[config.mk]
export PLATFORM = asap7
export DESIGN_NAME = uart_transmitter
export DESIGN_NICKNAME = d
export VERILOG_FILES = /design/src/rtl/uart_pkg.sv /design/src/rtl/uart_bit_timer.sv /design/src/rtl/uart_transmitter.sv
export SDC_FILE = /design/constraint.sdc
export NUM_CORES = 1
export LEC_CHECK = 0
export ABC_AREA = 1
export BUFFER_PORTS_ARGS = -buffer_cell BUFx2_ASAP7_75t_R
export CAP_MARGIN = 20
export CORE_UTILIZATION = 50
export CORNER = TC
export CTS_CLUSTER_DIAMETER = 25
export DETAILED_ROUTE_END_ITERATION = 10
export GPL_TIMING_DRIVEN = 0
export PLACE_DENSITY = 0.7
export SYNTH_ARGS = -nofsm -noshare
export SYNTH_HDL_FRONTEND = slang
export SYNTH_HIERARCHICAL = 1
export SYNTH_MINIMUM_KEEP_SIZE = 0
export SYNTH_SLANG_ARGS = --single-unit
[constraint.sdc]
# times in ps, capacitances in fF
create_clock -name clk -period 376 [get_ports clk]
set_input_delay 18.8 -clock clk [delete_from_list [all_inputs] [get_ports clk]]
set_output_delay 18.8 -clock clk [all_outputs]
set_load 5 [all_outputs]
[src/rtl/uart_pkg.sv]
// uart_pkg: shared UART definitions for the transmitter and the receiver.
//   UART_DATA_BITS  - payload bits per frame
//   UART_IDX_W      - width of the data bit index
//   uart_state_e    - frame state encoding (IDLE=0 .. STOP=4, 3 bits)
//   uart_even_parity- even parity over one payload byte
package uart_pkg;

  localparam int unsigned UART_DATA_BITS = 8;
  localparam int unsigned UART_IDX_W     = $clog2(UART_DATA_BITS);
  localparam int unsigned UART_STATE_W   = 3;

  typedef enum logic [UART_STATE_W-1:0] {
    ST_IDLE   = 3'd0,
    ST_START  = 3'd1,
    ST_DATA   = 3'd2,
    ST_PARITY = 3'd3,
    ST_STOP   = 3'd4
  } uart_state_e;

  // Even parity: the parity bit makes the total count of ones even.
  function automatic logic uart_even_parity(input logic [UART_DATA_BITS-1:0] data);
    return ^data;
  endfunction

endpackage

[src/rtl/uart_bit_timer.sv]
// uart_bit_timer: free-running bit-period counter for the UART transmitter.
//   clk      - system clock, rising edge
//   reset    - synchronous active-high reset, clears the count
//   clear    - holds the count at zero (used while the line is idle)
//   tick     - high on the last cycle of a bit period (count CLKS_PER_BIT-1)
//   pre_tick - high one cycle before tick (count CLKS_PER_BIT-2)
module uart_bit_timer #(
  parameter int unsigned CLKS_PER_BIT = 5208
) (
  input  logic clk,
  input  logic reset,
  input  logic clear,
  output logic tick,
  output logic pre_tick
);

  localparam int unsigned CNT_W = $clog2(CLKS_PER_BIT);

  logic [CNT_W-1:0] r_count;

  // Counts 0..CLKS_PER_BIT-1 and wraps, so consecutive bits need no restart.
  always_ff @(posedge clk) begin
    if (reset || clear) begin
      r_count <= '0;
    end else if (tick) begin
      r_count <= '0;
    end else begin
      r_count <= r_count + CNT_W'(1);
    end
  end

  assign tick     = (r_count == CNT_W'(CLKS_PER_BIT - 1));
  // Look-ahead lets done/ready be registered yet line up with the final stop cycle.
  assign pre_tick = (r_count == CNT_W'(CLKS_PER_BIT - 2));

endmodule

[src/rtl/uart_transmitter.sv]
// uart_transmitter: 8N1 UART transmitter (8E1 with UART_TX_PARITY_EN defined).
//   clk    - system clock, rising edge
//   reset  - synchronous active-high reset; aborts any frame in progress
//   dataIn - byte to transmit, sampled only on an accepted send
//   send   - request strobe, accepted when send=1 and ready=1 at a rising edge
//   ready  - high when a send will be accepted
//   done   - one-cycle pulse on the final cycle of the stop bit
//   txOut  - serial line, idle high, LSB first
// Optional build macro: UART_TX_PARITY_EN adds an even-parity bit after the data.
module uart_transmitter
  import uart_pkg::*;
#(
  parameter int unsigned CLKS_PER_BIT = 5208
) (
  input  logic                      clk,
  input  logic                      reset,
  input  logic [UART_DATA_BITS-1:0] dataIn,
  input  logic                      send,
  output logic                      ready,
  output logic                      done,
  output logic                      txOut
);

  uart_state_e               r_state;
  uart_state_e               w_state_next;
  logic [UART_DATA_BITS-1:0] r_shift;
  logic [UART_DATA_BITS-1:0] w_shift_next;
  logic [UART_IDX_W-1:0]     r_idx;
  logic [UART_IDX_W-1:0]     w_idx_next;
  logic                      r_tx;
  logic                      r_ready;
  logic                      r_done;
  logic                      w_tx_next;
  logic                      w_ready_next;
  logic                      w_done_next;
  logic                      w_tick;
  logic                      w_pre_tick;
  logic                      w_accept;
  logic                      w_clear;
  logic                      w_last_bit;
`ifdef UART_TX_PARITY_EN
  logic                      r_parity;
`endif

  assign w_accept   = send && r_ready;
  assign w_clear    = (r_state == ST_IDLE);
  assign w_last_bit = (r_idx == UART_IDX_W'(UART_DATA_BITS - 1));

  uart_bit_timer #(
    .CLKS_PER_BIT(CLKS_PER_BIT)
  ) u_bit_timer (
    .clk     (clk),
    .reset   (reset),
    .clear   (w_clear),
    .tick    (w_tick),
    .pre_tick(w_pre_tick)
  );

  // State register.
  always_ff @(posedge clk) begin
    if (reset) begin
      r_state <= ST_IDLE;
    end else begin
      r_state <= w_state_next;
    end
  end

  // Next-state logic; a send on the last stop cycle chains straight into START.
  always_comb begin
    w_state_next = r_state;
    case (r_state)
      ST_IDLE: begin
        if (w_accept) w_state_next = ST_START;
      end
      ST_START: begin
        if (w_tick) w_state_next = ST_DATA;
      end
      ST_DATA: begin
        if (w_tick && w_last_bit) begin
`ifdef UART_TX_PARITY_EN
          w_state_next = ST_PARITY;
`else
          w_state_next = ST_STOP;
`endif
        end
      end
`ifdef UART_TX_PARITY_EN
      ST_PARITY: begin
        if (w_tick) w_state_next = ST_STOP;
      end
`endif
      ST_STOP: begin
        if (w_tick) w_state_next = w_accept ? ST_START : ST_IDLE;
      end
      default: w_state_next = ST_IDLE;
    endcase
  end

  // Output logic: next values of the registered line, done and ready.
  always_comb begin
    w_tx_next    = 1'b1;
    w_done_next  = 1'b0;
    w_ready_next = 1'b0;
    case (w_state_next)
      ST_START:  w_tx_next = 1'b0;
      ST_DATA:   w_tx_next = w_shift_next[0];
`ifdef UART_TX_PARITY_EN
      ST_PARITY: w_tx_next = r_parity;
`endif
      default:   w_tx_next = 1'b1;
    endcase
    w_done_next  = (r_state == ST_STOP) && w_pre_tick;
    w_ready_next = (w_state_next == ST_IDLE) || w_done_next;
  end

  // Shift register and bit index: load on accept, shift at the end of each data bit.
  always_comb begin
    w_shift_next = r_shift;
    w_idx_next   = r_idx;
    if (w_accept) begin
      w_shift_next = dataIn;
      w_idx_next   = '0;
    end else if ((r_state == ST_DATA) && w_tick) begin
      w_shift_next = {1'b0, r_shift[UART_DATA_BITS-1:1]};
      w_idx_next   = r_idx + UART_IDX_W'(1);
    end
  end

  always_ff @(posedge clk) begin
    if (reset) begin
      r_shift <= '0;
      r_idx   <= '0;
    end else begin
      r_shift <= w_shift_next;
      r_idx   <= w_idx_next;
    end
  end

`ifdef UART_TX_PARITY_EN
  // Parity taken from the byte as accepted; later dataIn changes cannot disturb it.
  always_ff @(posedge clk) begin
    if (reset) begin
      r_parity <= 1'b0;
    end else if (w_accept) begin
      r_parity <= uart_even_parity(dataIn);
    end
  end
`endif

  // Output registers.
  always_ff @(posedge clk) begin
    if (reset) begin
      r_tx    <= 1'b1;
      r_ready <= 1'b1;
      r_done  <= 1'b0;
    end else begin
      r_tx    <= w_tx_next;
      r_ready <= w_ready_next;
      r_done  <= w_done_next;
    end
  end

  assign txOut = r_tx;
  assign ready = r_ready;
  assign done  = r_done;

endmodule

==> metrics.cfg, run 1 <==
[timing]
finalSetupTns_ps=0
hold_viol=0
skew_ps=4.56
slew_headroom_pct=80.0
fin_crit_ps=314
grt_setup_unrepaired=no
tightest_slew_ps=63.9
whs_ps=4.02
finalSetupViolations=0
fmax_ghz=3.19
drv_slew=0
period_share_pct=83.4

[grt]
grt_pass1_vias=1595
track_usage_pct=5.99
grt_max_degree=11
grt_first_pass_wirelength_um=670
overflow=0

[min_path]
hold_path_end=r_shift[6]
hp-class=in2reg
whs_path_depth=4
min_from=dataIn[6]

[drt]
antenna_left=0
m2_length_um=156
wl_m4_um=17
dr_wl_m3_um=191
drc_errors=0
vias_per_cell=5.57
vias=1570
routed_wirelength_um=380
dr.pass1.iters=2
drt_iter0_markers=10
post_drt_wl_per_cell_um=1.35

[die]
core-area_um2=50.8
die_w_um=9.31
start_util_pct=52.7
die_y_um=9.31
ioPinCount=14
rows=26
die_area_um2=86.8

[clocking]
cts_tree=done
clock_path_buffers=2
cts_buffers=5
clock_sinks=30
htreeDepth=2
clk_pin_slew_ps=30
clock_latency_ps=50
root_buffer=BUFx2
cts.repair.resized=0

[logic_synthesis]
yosysSeqAreaShare_pct=32.7
synth_comb_area_leader=simple AND/OR/NAND/NOR gates
synth_warnings=33
syn-num-nets=214
ys_ff_latch=30
synth_compound_area_share_pct=14.4
syn_area_um2=26.8
synthAdderAreaFrac_pct=0
synthCells=203
yosys.area_share.simple_pct=37.8
synth_xor_area_share_pct=4.80
postSynthAreaPerCell_um2=0.132
synthDistinctLibCells=26

[setup_path]
crit_chain=INVx3, NAND2x2, NOR2x2, INVx1, NOR2x1, AND2x2, BUFx4f, INVx2, NOR3x1, AOI21x1, AOI21x1, NAND2x2
critPathMaxStageDelay_ps=76
path_max_fanout=6
worstSetupStartpointType=register
critical-path-top-delay-family=simple AND/OR/NAND/NOR gates
worstReg2RegEnd=txOut
path_buf_inv=4
reg2reg_from=u_bit_timer/r_count[4]
critPathKind=reg2reg
worstPathArrival_ps=351
endpoint_kind=register
reg2reg_depth=12
crit_slowest_cell=DFFHQNx1
regToRegSetupSlack_ps=62
crit_required_ps=413

[power_and_ir_drop]
p_leak_nw=25.7
power.density_nw_per_um2=6280
peakVddDrop_mv=1.24
power.total_uw=191

[placement]
port_buffers=13
dp_hpwl_um=311
gp_congestion=0.516

[finish]
layout.area.seq_um2=8.75
nNetsFinal=240
area_growth_pct=13.7
multi_input_area_um2=15.3
diodes=0
fillers=261
mostFrequentLayoutCell=DFFHQNx1
layout-drive-gt1-share_pct=35.7
layout.cells.most_common_list=30 x DFFHQNx1, 28 x INVx1, 26 x NOR2x1, 25 x BUFx2

[status]
status=complete, no violations

[job]
cap_violations=0

## power by group
| part | internal (mW) | switching [mW] |
|---|---|---|
| clock network | 0.0320 | 0.0329 |
| logic | 0.0114 | 0.0154 |
| registers | 0.0976 | 0.00171 |
| total | 0.141 | 0.0500 |
## worst register-to-register path: stages (launching register included)
cell	delay (ps)
DFFHQNx1	76
INVx3	17
NAND2x2	17
NOR2x2	12
INVx1	17
NOR2x1	14
AND2x2	21
BUFx4f	23
INVx2	18
NOR3x1	20
AOI21x1	26
AOI21x1	25
NAND2x2	17
## cells in the mapped netlist
| cell type | number | area (um2) |
|---|---|---|
| DFFHQNx1 | 30 | 8.75 |
| AND2x2 | 8 | 0.700 |
| XOR2x2 | 6 | 0.962 |
| AO21x1 | 2 | 0.175 |
| NOR2x1 | 26 | 2.27 |
| NOR3x1 | 4 | 0.642 |
| NAND3x2 | 2 | 0.583 |
| NAND2x1 | 13 | 1.14 |
| BUFx6f | 3 | 0.437 |
| AOI21x1 | 13 | 1.52 |
| BUFx12f | 1 | 0.262 |
| INVx2 | 5 | 0.292 |
| NOR2x2 | 12 | 1.75 |
| BUFx4f | 1 | 0.117 |
| INVx1 | 28 | 1.22 |
| AOI22x1 | 4 | 0.583 |
| AND3x1 | 3 | 0.262 |
| OA21x2 | 4 | 0.408 |
| XNOR2x2 | 2 | 0.321 |
| BUFx5 | 1 | 0.117 |
| NAND3x1 | 8 | 1.28 |
| INVx4 | 1 | 0.0875 |
| OR3x1 | 7 | 0.612 |
| INVx3 | 3 | 0.219 |
| OAI21x1 | 10 | 1.17 |
| NAND2x2 | 6 | 0.875 |
## stage by stage
| stage | util [%] | cell area, um2 | std cells | setup WS (ps) |
|---|---|---|---|---|
| floorplan | - | 26.8 | 203 | 75.5 |
| global placement | 57.5 | 29.2 | 268 | 63.5 |
| detailed placement | 57.5 | 29.2 | 268 | 61.7 |
| CTS | 59.7 | 30.3 | 281 | 60.6 |
| global route | 59.9 | 30.4 | 282 | 47.3 |
| finish | 59.9 | 30.4 | 282 | 62.4 |
## per-layer routing
metal / GRT usage [%] / share of wire, % / vias up
M4: 1.97 / 4.5 / 17
M7: 0 / 0 / -
M1: - / - / 677
M5: 2.40 / 3.9 / 0
M2: 13.1 / 41 / 838
M3: 11.8 / 50 / 38
M6: 0 / 0 / 0
## logic make-up after synthesis
group	after synthesis
AOI/OAI and AO/OA	33
xor gates and xnor gates	8
buffers and inverters	43
DFF	30
and+or+nand+nor	89
## worst max-delay path by stage
stage | endpoint | cells after the start | from | slack (ps)
floorplan | txOut | 12 | u_bit_timer/r_count[4] | 76
global placement | txOut | 12 | u_bit_timer/r_count[4] | 64
detailed placement | txOut | 12 | u_bit_timer/r_count[4] | 62
CTS | txOut | 12 | u_bit_timer/r_count[4] | 61
global route | txOut | 12 | u_bit_timer/r_count[4] | 47
finish | txOut | 12 | u_bit_timer/r_count[4] | 62
## sequential cells by signal, indices dropped and copies added (netlist names)
| signal | count |
|---|---|
| u_bit_timer/r_count | 13 |
| r_shift | 8 |
| r_idx | 3 |
| r_state | 3 |
| done | 1 |
| ready | 1 |
| txOut | 1 |
## final cells by class
cell class                 instances  area share, %
sequential                        30           28.8
tap                               52           4.99
timing repair buffer              19           4.55
clock buffer                       8           2.49
buffer                             6           3.07
inverter                          37           5.99
multi-input combinational        130           50.1
## timing repair
item,CTS,global route
setup endpoints to repair,0,0
setup buffers,0,0
hold buffers,5,1
endpoints found under the hold margin,5,1
(Power assumes the default switching activity.)
==> run 2, diff against run 1 <==
Clock period 376 ps to 310 ps, I/O delays scaled along.
==> run 2 against run 1 <==
Compared with the run above: via count increased by 2.9%; setup slack got worse by 46 ps; non-clock buffer count increased by 12; final area grew 3.4%; critical path depth decreased by 2; sequential share of layout area down 0.84 points; core utilization is 2.0 points higher; largest power group unchanged.
==> metrics.cfg, run 2 (synthesis results as in run 1) <==
[finish]
nNetsFinal=252  ; was 240
layout-drive-gt1-share_pct=39.7  ; was 35.7%
diodes=0  ; unchanged
top_regs=u_bit_timer/r_count (13), r_shift (8)  ; unchanged
mostFrequentLayoutCell=BUFx2  ; was DFFHQNx1
fillers=270  ; was 261
area_growth_pct=17.5  ; was 13.7%
layout.area.seq_um2=8.78  ; was 8.75 um2
layout.cells.most_common_list=30 x BUFx2, 28 x INVx1, 28 x DFFHQNx1, 26 x NOR2x1  ; was 30 x DFFHQNx1, 28 x INVx1, 26 x NOR2x1, 25 x BUFx2
final_cells=294  ; was 282
top_register=u_bit_timer/r_count  ; unchanged
largest_reg_flops=13  ; unchanged
multi_input_area_um2=15.3  ; unchanged

[setup_path]
worstPathArrival_ps=332  ; was 351 ps
endpoint_kind=register  ; unchanged
regToRegSetupSlack_ps=16  ; was 62 ps
worstReg2RegEnd=r_shift[5]  ; was txOut
path_max_fanout=6  ; unchanged
reg2reg_from=u_bit_timer/r_count[11]  ; was u_bit_timer/r_count[4]
crit_required_ps=348  ; was 413 ps
critPathKind=reg2reg  ; unchanged
reg2reg_depth=10  ; was 12
worstSetupStartpointType=register  ; unchanged

[timing]
slew_headroom_pct=80.0  ; about the same
finalSetupViolations=0  ; unchanged
fin_crit_ps=294  ; was 314 ps
fmax_ghz=3.40  ; was 3.19 GHz
drv_slew=0  ; unchanged
period_share_pct=94.9  ; was 83.4%
hold_viol=0  ; unchanged
skew_ps=4.64  ; was 4.56 ps
tightest_slew_ps=63.9  ; about the same
grt_setup_unrepaired=no  ; unchanged
whs_ps=2.75  ; was 4.02 ps

[drt]
drc_errors=0  ; unchanged
post_drt_wl_per_cell_um=1.34  ; was 1.35 um
vias_per_cell=5.49  ; was 5.57
drt_iter0_markers=12  ; was 10
antenna_left=0  ; unchanged
vias=1615  ; was 1,570
dr.pass1.iters=2  ; unchanged
routed_wirelength_um=395  ; was 380 um

[power_and_ir_drop]
power.density_nw_per_um2=7410  ; was 6280 nW/um2
peakVddDrop_mv=1.49  ; was 1.24 mV
p_leak_nw=27.6  ; was 25.7 nW

[min_path]
hp-class=in2reg  ; unchanged
whs_path_depth=4  ; unchanged
hold_path_end=r_shift[2]  ; was r_shift[6]
min_from=dataIn[2]  ; was dataIn[6]

[clocking]
cts_buffers=5  ; unchanged
clock_latency_ps=51  ; was 50 ps
clock_path_buffers=2  ; unchanged
htreeDepth=2  ; unchanged
clock_sinks=30  ; unchanged
root_buffer=BUFx2  ; unchanged
cts_tree=done  ; unchanged
clk_pin_slew_ps=30  ; about the same

[placement]
dp_hpwl_um=311  ; unchanged
port_buffers=13  ; unchanged
dpl.cell_count=268  ; unchanged
gp_congestion=0.516  ; unchanged

[grt]
grt_pass1_vias=1630  ; was 1,595
grt_max_degree=11  ; unchanged
track_usage_pct=6.13  ; was 5.99%
grt_first_pass_wirelength_um=685  ; was 670 um
overflow=0  ; unchanged

[die]
core-area_um2=50.8  ; unchanged
die_y_um=9.31  ; unchanged
rows=26  ; unchanged
start_util_pct=52.7  ; unchanged
ioPinCount=14  ; unchanged
die_w_um=9.31  ; unchanged
die_area_um2=86.8  ; unchanged

[status]
status=complete, no violations  ; unchanged

[job]
cap_violations=0  ; unchanged

-- run 2: cell types whose count changed in the layout (fill, tap and decap cells not counted), sizes merged --
cell  before  now
BUF       33   45
-- run 2: area by class of cell --
cell class                 count  share of cell area (%)
tap                           52                    4.82
buffer                         6                    2.97
sequential                    30                    27.9
timing repair buffer          31                    7.51
multi-input combinational    130                    48.5
inverter                      37                    5.84
clock buffer                   8                    2.41
-- run 2: how the worst max path moves through the flow --
stage / startpoint / endpoint / slack (ps) / cells after the start
6_report: u_bit_timer/r_count[11] / r_shift[5] / 16 / 10
5_1_grt: u_bit_timer/r_count[5] / txOut / 2 / 12
4_1_cts: u_bit_timer/r_count[6] / txOut / 2 / 12
3_5_place_dp: u_bit_timer/r_count[4] / txOut / -4 / 12
3_3_place_gp: u_bit_timer/r_count[4] / txOut / -2 / 12
2_1_floorplan: u_bit_timer/r_count[4] / txOut / 10 / 12
-- run 2: metal layers --
layer	wire [um]	global-route usage, %	vias to the layer above
M1	-	-	701
M2	157	13.3	845
M3	199	12.1	52
M4	20	1.97	17
M5	17	2.55	0
M6	0	0	0
M7	0	0	-
-- run 2: timing repair --
| item | in CTS | in global routing |
|---|---|---|
| endpoints found under the hold margin | 8 | 2 |
| setup buffers | 2 | 5 |
| hold buffers | 9 | 2 |
| setup endpoints to repair | 3 | 6 |
| pin swaps | 0 | 1 |
| resized for setup | 1 | 2 |
-- run 2: worst max-delay path: stages, from the launching register on --
cell      delay (ps)
DFFHQNx1          72
AND2x2            34
NAND3x2           15
NOR2x1            12
AND2x2            21
BUFx4f            23
INVx3             13
NOR2x2            21
INVx1             22
OR3x1             33
AOI21x1           13
-- run 2: stage by stage --
step | setup slack [ps] | TNS (ps) | cell area (um2) | power (mW) | util (%)
after floorplan | 9.54 | 0 | 26.8 | 0.151 | -
after global placement | -2.49 | -4.38 | 29.2 | 0.156 | 57.5
after detailed placement | -4.26 | -7.81 | 29.2 | 0.157 | 57.5
final | 15.9 | 0 | 31.4 | 0.233 | 61.9
after global routing | 2.12 | 0 | 31.4 | 0.239 | 61.9
after CTS | 1.78 | 0 | 30.8 | 0.234 | 60.7
-- run 2: power by group --
| part | leakage, nW | switching (mW) | total (mW) | internal [mW] |
|---|---|---|---|---|
| clock | 0.853 | 0.0399 | 0.0787 | 0.0388 |
| sequential | 6.73 | 0.00208 | 0.120 | 0.118 |
| combinational | 20.0 | 0.0190 | 0.0337 | 0.0147 |
==> run 3, diff against run 2 <==
Settings changed: CTS_BUF_LIST set to BUFx8_ASAP7_75t_R.
==> run 3 against run 2 <==
Compared with the run above: die area stayed put; setup slack worse by 3.9 ps; flip-flop and latch count stayed put; combinational power is 4% lower; final area is 0.14% higher; sequential power hardly changed; clock skew is 2.7 ps lower; hold slack better by 2.5 ps; clock power is 39% higher; critical path depth is 1 higher; largest cell class unchanged; largest power group unchanged.
==> metrics.cfg, run 3 (synthesis results as in run 1) <==
[grt]
grt_first_pass_wirelength_um=680  ; was 685 um
overflow=0  ; unchanged
grt_max_degree=11  ; unchanged
grt_pass1_vias=1584  ; was 1,630
track_usage_pct=6.12  ; was 6.13%

[status]
status=complete, no violations  ; unchanged

[setup_path]
critPathKind=reg2reg  ; unchanged
reg2reg_depth=11  ; was 10
worstSetupStartpointType=register  ; unchanged
worstReg2RegEnd=txOut  ; was r_shift[5]
reg2reg_from=u_bit_timer/r_count[8]  ; was u_bit_timer/r_count[11]
crit_required_ps=345  ; was 348 ps
endpoint_kind=register  ; unchanged
path_max_fanout=6  ; unchanged
worstPathArrival_ps=333  ; was 332 ps
regToRegSetupSlack_ps=12  ; was 16 ps

[timing]
fmax_ghz=3.36  ; was 3.40 GHz
drv_slew=0  ; unchanged
fin_crit_ps=298  ; was 294 ps
skew_ps=1.94  ; was 4.64 ps
worst_slack_ps=12.0  ; was 15.9 ps
slew_headroom_pct=80.0  ; about the same
tightest_slew_ps=64.0  ; was 63.9 ps
whs_ps=5.21  ; was 2.75 ps
period_share_pct=96.1  ; was 94.9%
finalSetupViolations=0  ; unchanged
hold_viol=0  ; unchanged

[finish]
top_regs=u_bit_timer/r_count (13), r_shift (8)  ; unchanged
final_cells=289  ; was 294
nNetsFinal=247  ; was 252
largest_reg_flops=13  ; unchanged
mostFrequentLayoutCell=INVx1  ; was BUFx2
layout.cells.most_common_list=29 x INVx1, 28 x DFFHQNx1, 26 x NOR2x1, 17 x BUFx2  ; was 30 x BUFx2, 28 x INVx1, 28 x DFFHQNx1, 26 x NOR2x1
top_register=u_bit_timer/r_count  ; unchanged
layout-drive-gt1-share_pct=38.0  ; was 39.7%
postLayoutCoreUtil_pct=62.0  ; was 61.9%
diodes=0  ; unchanged
area_growth_pct=17.7  ; was 17.5%

[placement]
port_buffers=13  ; unchanged
gp_congestion=0.516  ; unchanged
dp_hpwl_um=311  ; unchanged
dpl.cell_count=268  ; unchanged
place_ws_ps=-4.26  ; unchanged

[clocking]
clock_path_buffers=2  ; unchanged
cts_tree=done  ; unchanged
root_buffer=BUFx8  ; was BUFx2
clock_sinks=30  ; unchanged
clk_pin_slew_ps=14  ; was 30 ps
htreeDepth=2  ; unchanged
clock_latency_ps=47  ; was 51 ps
cts_buffers=5  ; unchanged

[power_and_ir_drop]
peakVddDrop_mv=2.42  ; was 1.49 mV
p_leak_nw=28.2  ; was 27.6 nW
power.density_nw_per_um2=8380  ; was 7410 nW/um2

[die]
die_y_um=9.31  ; unchanged
rows=26  ; unchanged
start_util_pct=52.7  ; unchanged
ioPinCount=14  ; unchanged
core-area_um2=50.8  ; unchanged
die_w_um=9.31  ; unchanged
die_area_um2=86.8  ; unchanged

[min_path]
hp-class=in2reg  ; unchanged
whs_path_depth=3  ; was 4
hold_path_end=r_shift[0]  ; was r_shift[2]
min_from=reset  ; was dataIn[2]

[drt]
antenna_left=0  ; unchanged
drt_iter0_markers=9  ; was 12
post_drt_wl_per_cell_um=1.35  ; was 1.34 um
routed_wirelength_um=389  ; was 395 um
drc_errors=0  ; unchanged
vias_per_cell=5.52  ; was 5.49
dr.pass1.iters=3  ; was 2
vias=1596  ; was 1,615

[job]
cap_violations=0  ; unchanged

-- run 3: routing by layer --
metal / share of wire [%] / track usage [%] / up-vias / wire, um
M3: 50 / 12.1 / 41 / 194
M1: - / - / 691 / -
M2: 41 / 13.2 / 847 / 159
M4: 4.6 / 1.97 / 17 / 18
M7: 0 / 0 / - / 0
M6: 0 / 0 / 0 / 0
M5: 4.1 / 2.69 / 0 / 16
-- run 3: report_power, final --
part           internal (mW)  switching [mW]  leakage (nW)  total [mW]
Sequential             0.120         0.00208          6.73       0.122
Clock                 0.0668          0.0426          1.51       0.109
Combinational         0.0135          0.0186          19.9      0.0322
Total                  0.200          0.0634          28.2       0.264
-- run 3: area by class of cell --
class | count | area [um2]
fill | 266 | 19.3
tap | 52 | 1.52
clock inverter | 2 | 0.102
sequential | 30 | 8.78
inverter | 37 | 1.82
timing repair buffer | 26 | 2.03
buffer | 6 | 0.933
clock buffer | 6 | 1.05
multi-input combinational | 130 | 15.3
-- run 3: timing repair --
action	CTS	global route
resized for setup	0	2
pin swaps	0	1
hold buffers	4	0
setup buffers	1	8
hold endpoints to repair	4	0
endpoints found under the setup margin	1	7
gates cloned	0	0
-- run 3: worst max path at each step --
stage | to | start | cells after the start | slack, ps
CTS | txOut | u_bit_timer/r_count[8] | 11 | 2
global route | r_idx[2] | u_bit_timer/r_count[8] | 12 | -2
floorplan | txOut | u_bit_timer/r_count[4] | 12 | 10
detailed placement | txOut | u_bit_timer/r_count[4] | 12 | -4
global placement | txOut | u_bit_timer/r_count[4] | 12 | -2
finish | txOut | u_bit_timer/r_count[8] | 11 | 12
-- run 3: through the flow --
| stage | cell area [um2] | setup TNS, ps | total power [mW] |
|---|---|---|---|
| CTS | 30.7 | 0 | 0.265 |
| global route | 31.5 | -2.22 | 0.270 |
| finish | 31.5 | 0 | 0.264 |
| detailed placement | 29.2 | -7.81 | 0.157 |
| global placement | 29.2 | -4.38 | 0.156 |
| floorplan | 26.8 | 0 | 0.151 |
-- run 3: critical path, cell delays in order, from the launching register on --
cell and delay, ps:
DFFHQNx2 70, INVx3 16, NOR2x1 19, NAND3x2 23, NOR2x1 13, AND2x2 21, BUFx4f 23, INVx2 17
NOR3x1 20, AOI21x1 25, AOI21x1 21, NAND2x2 16
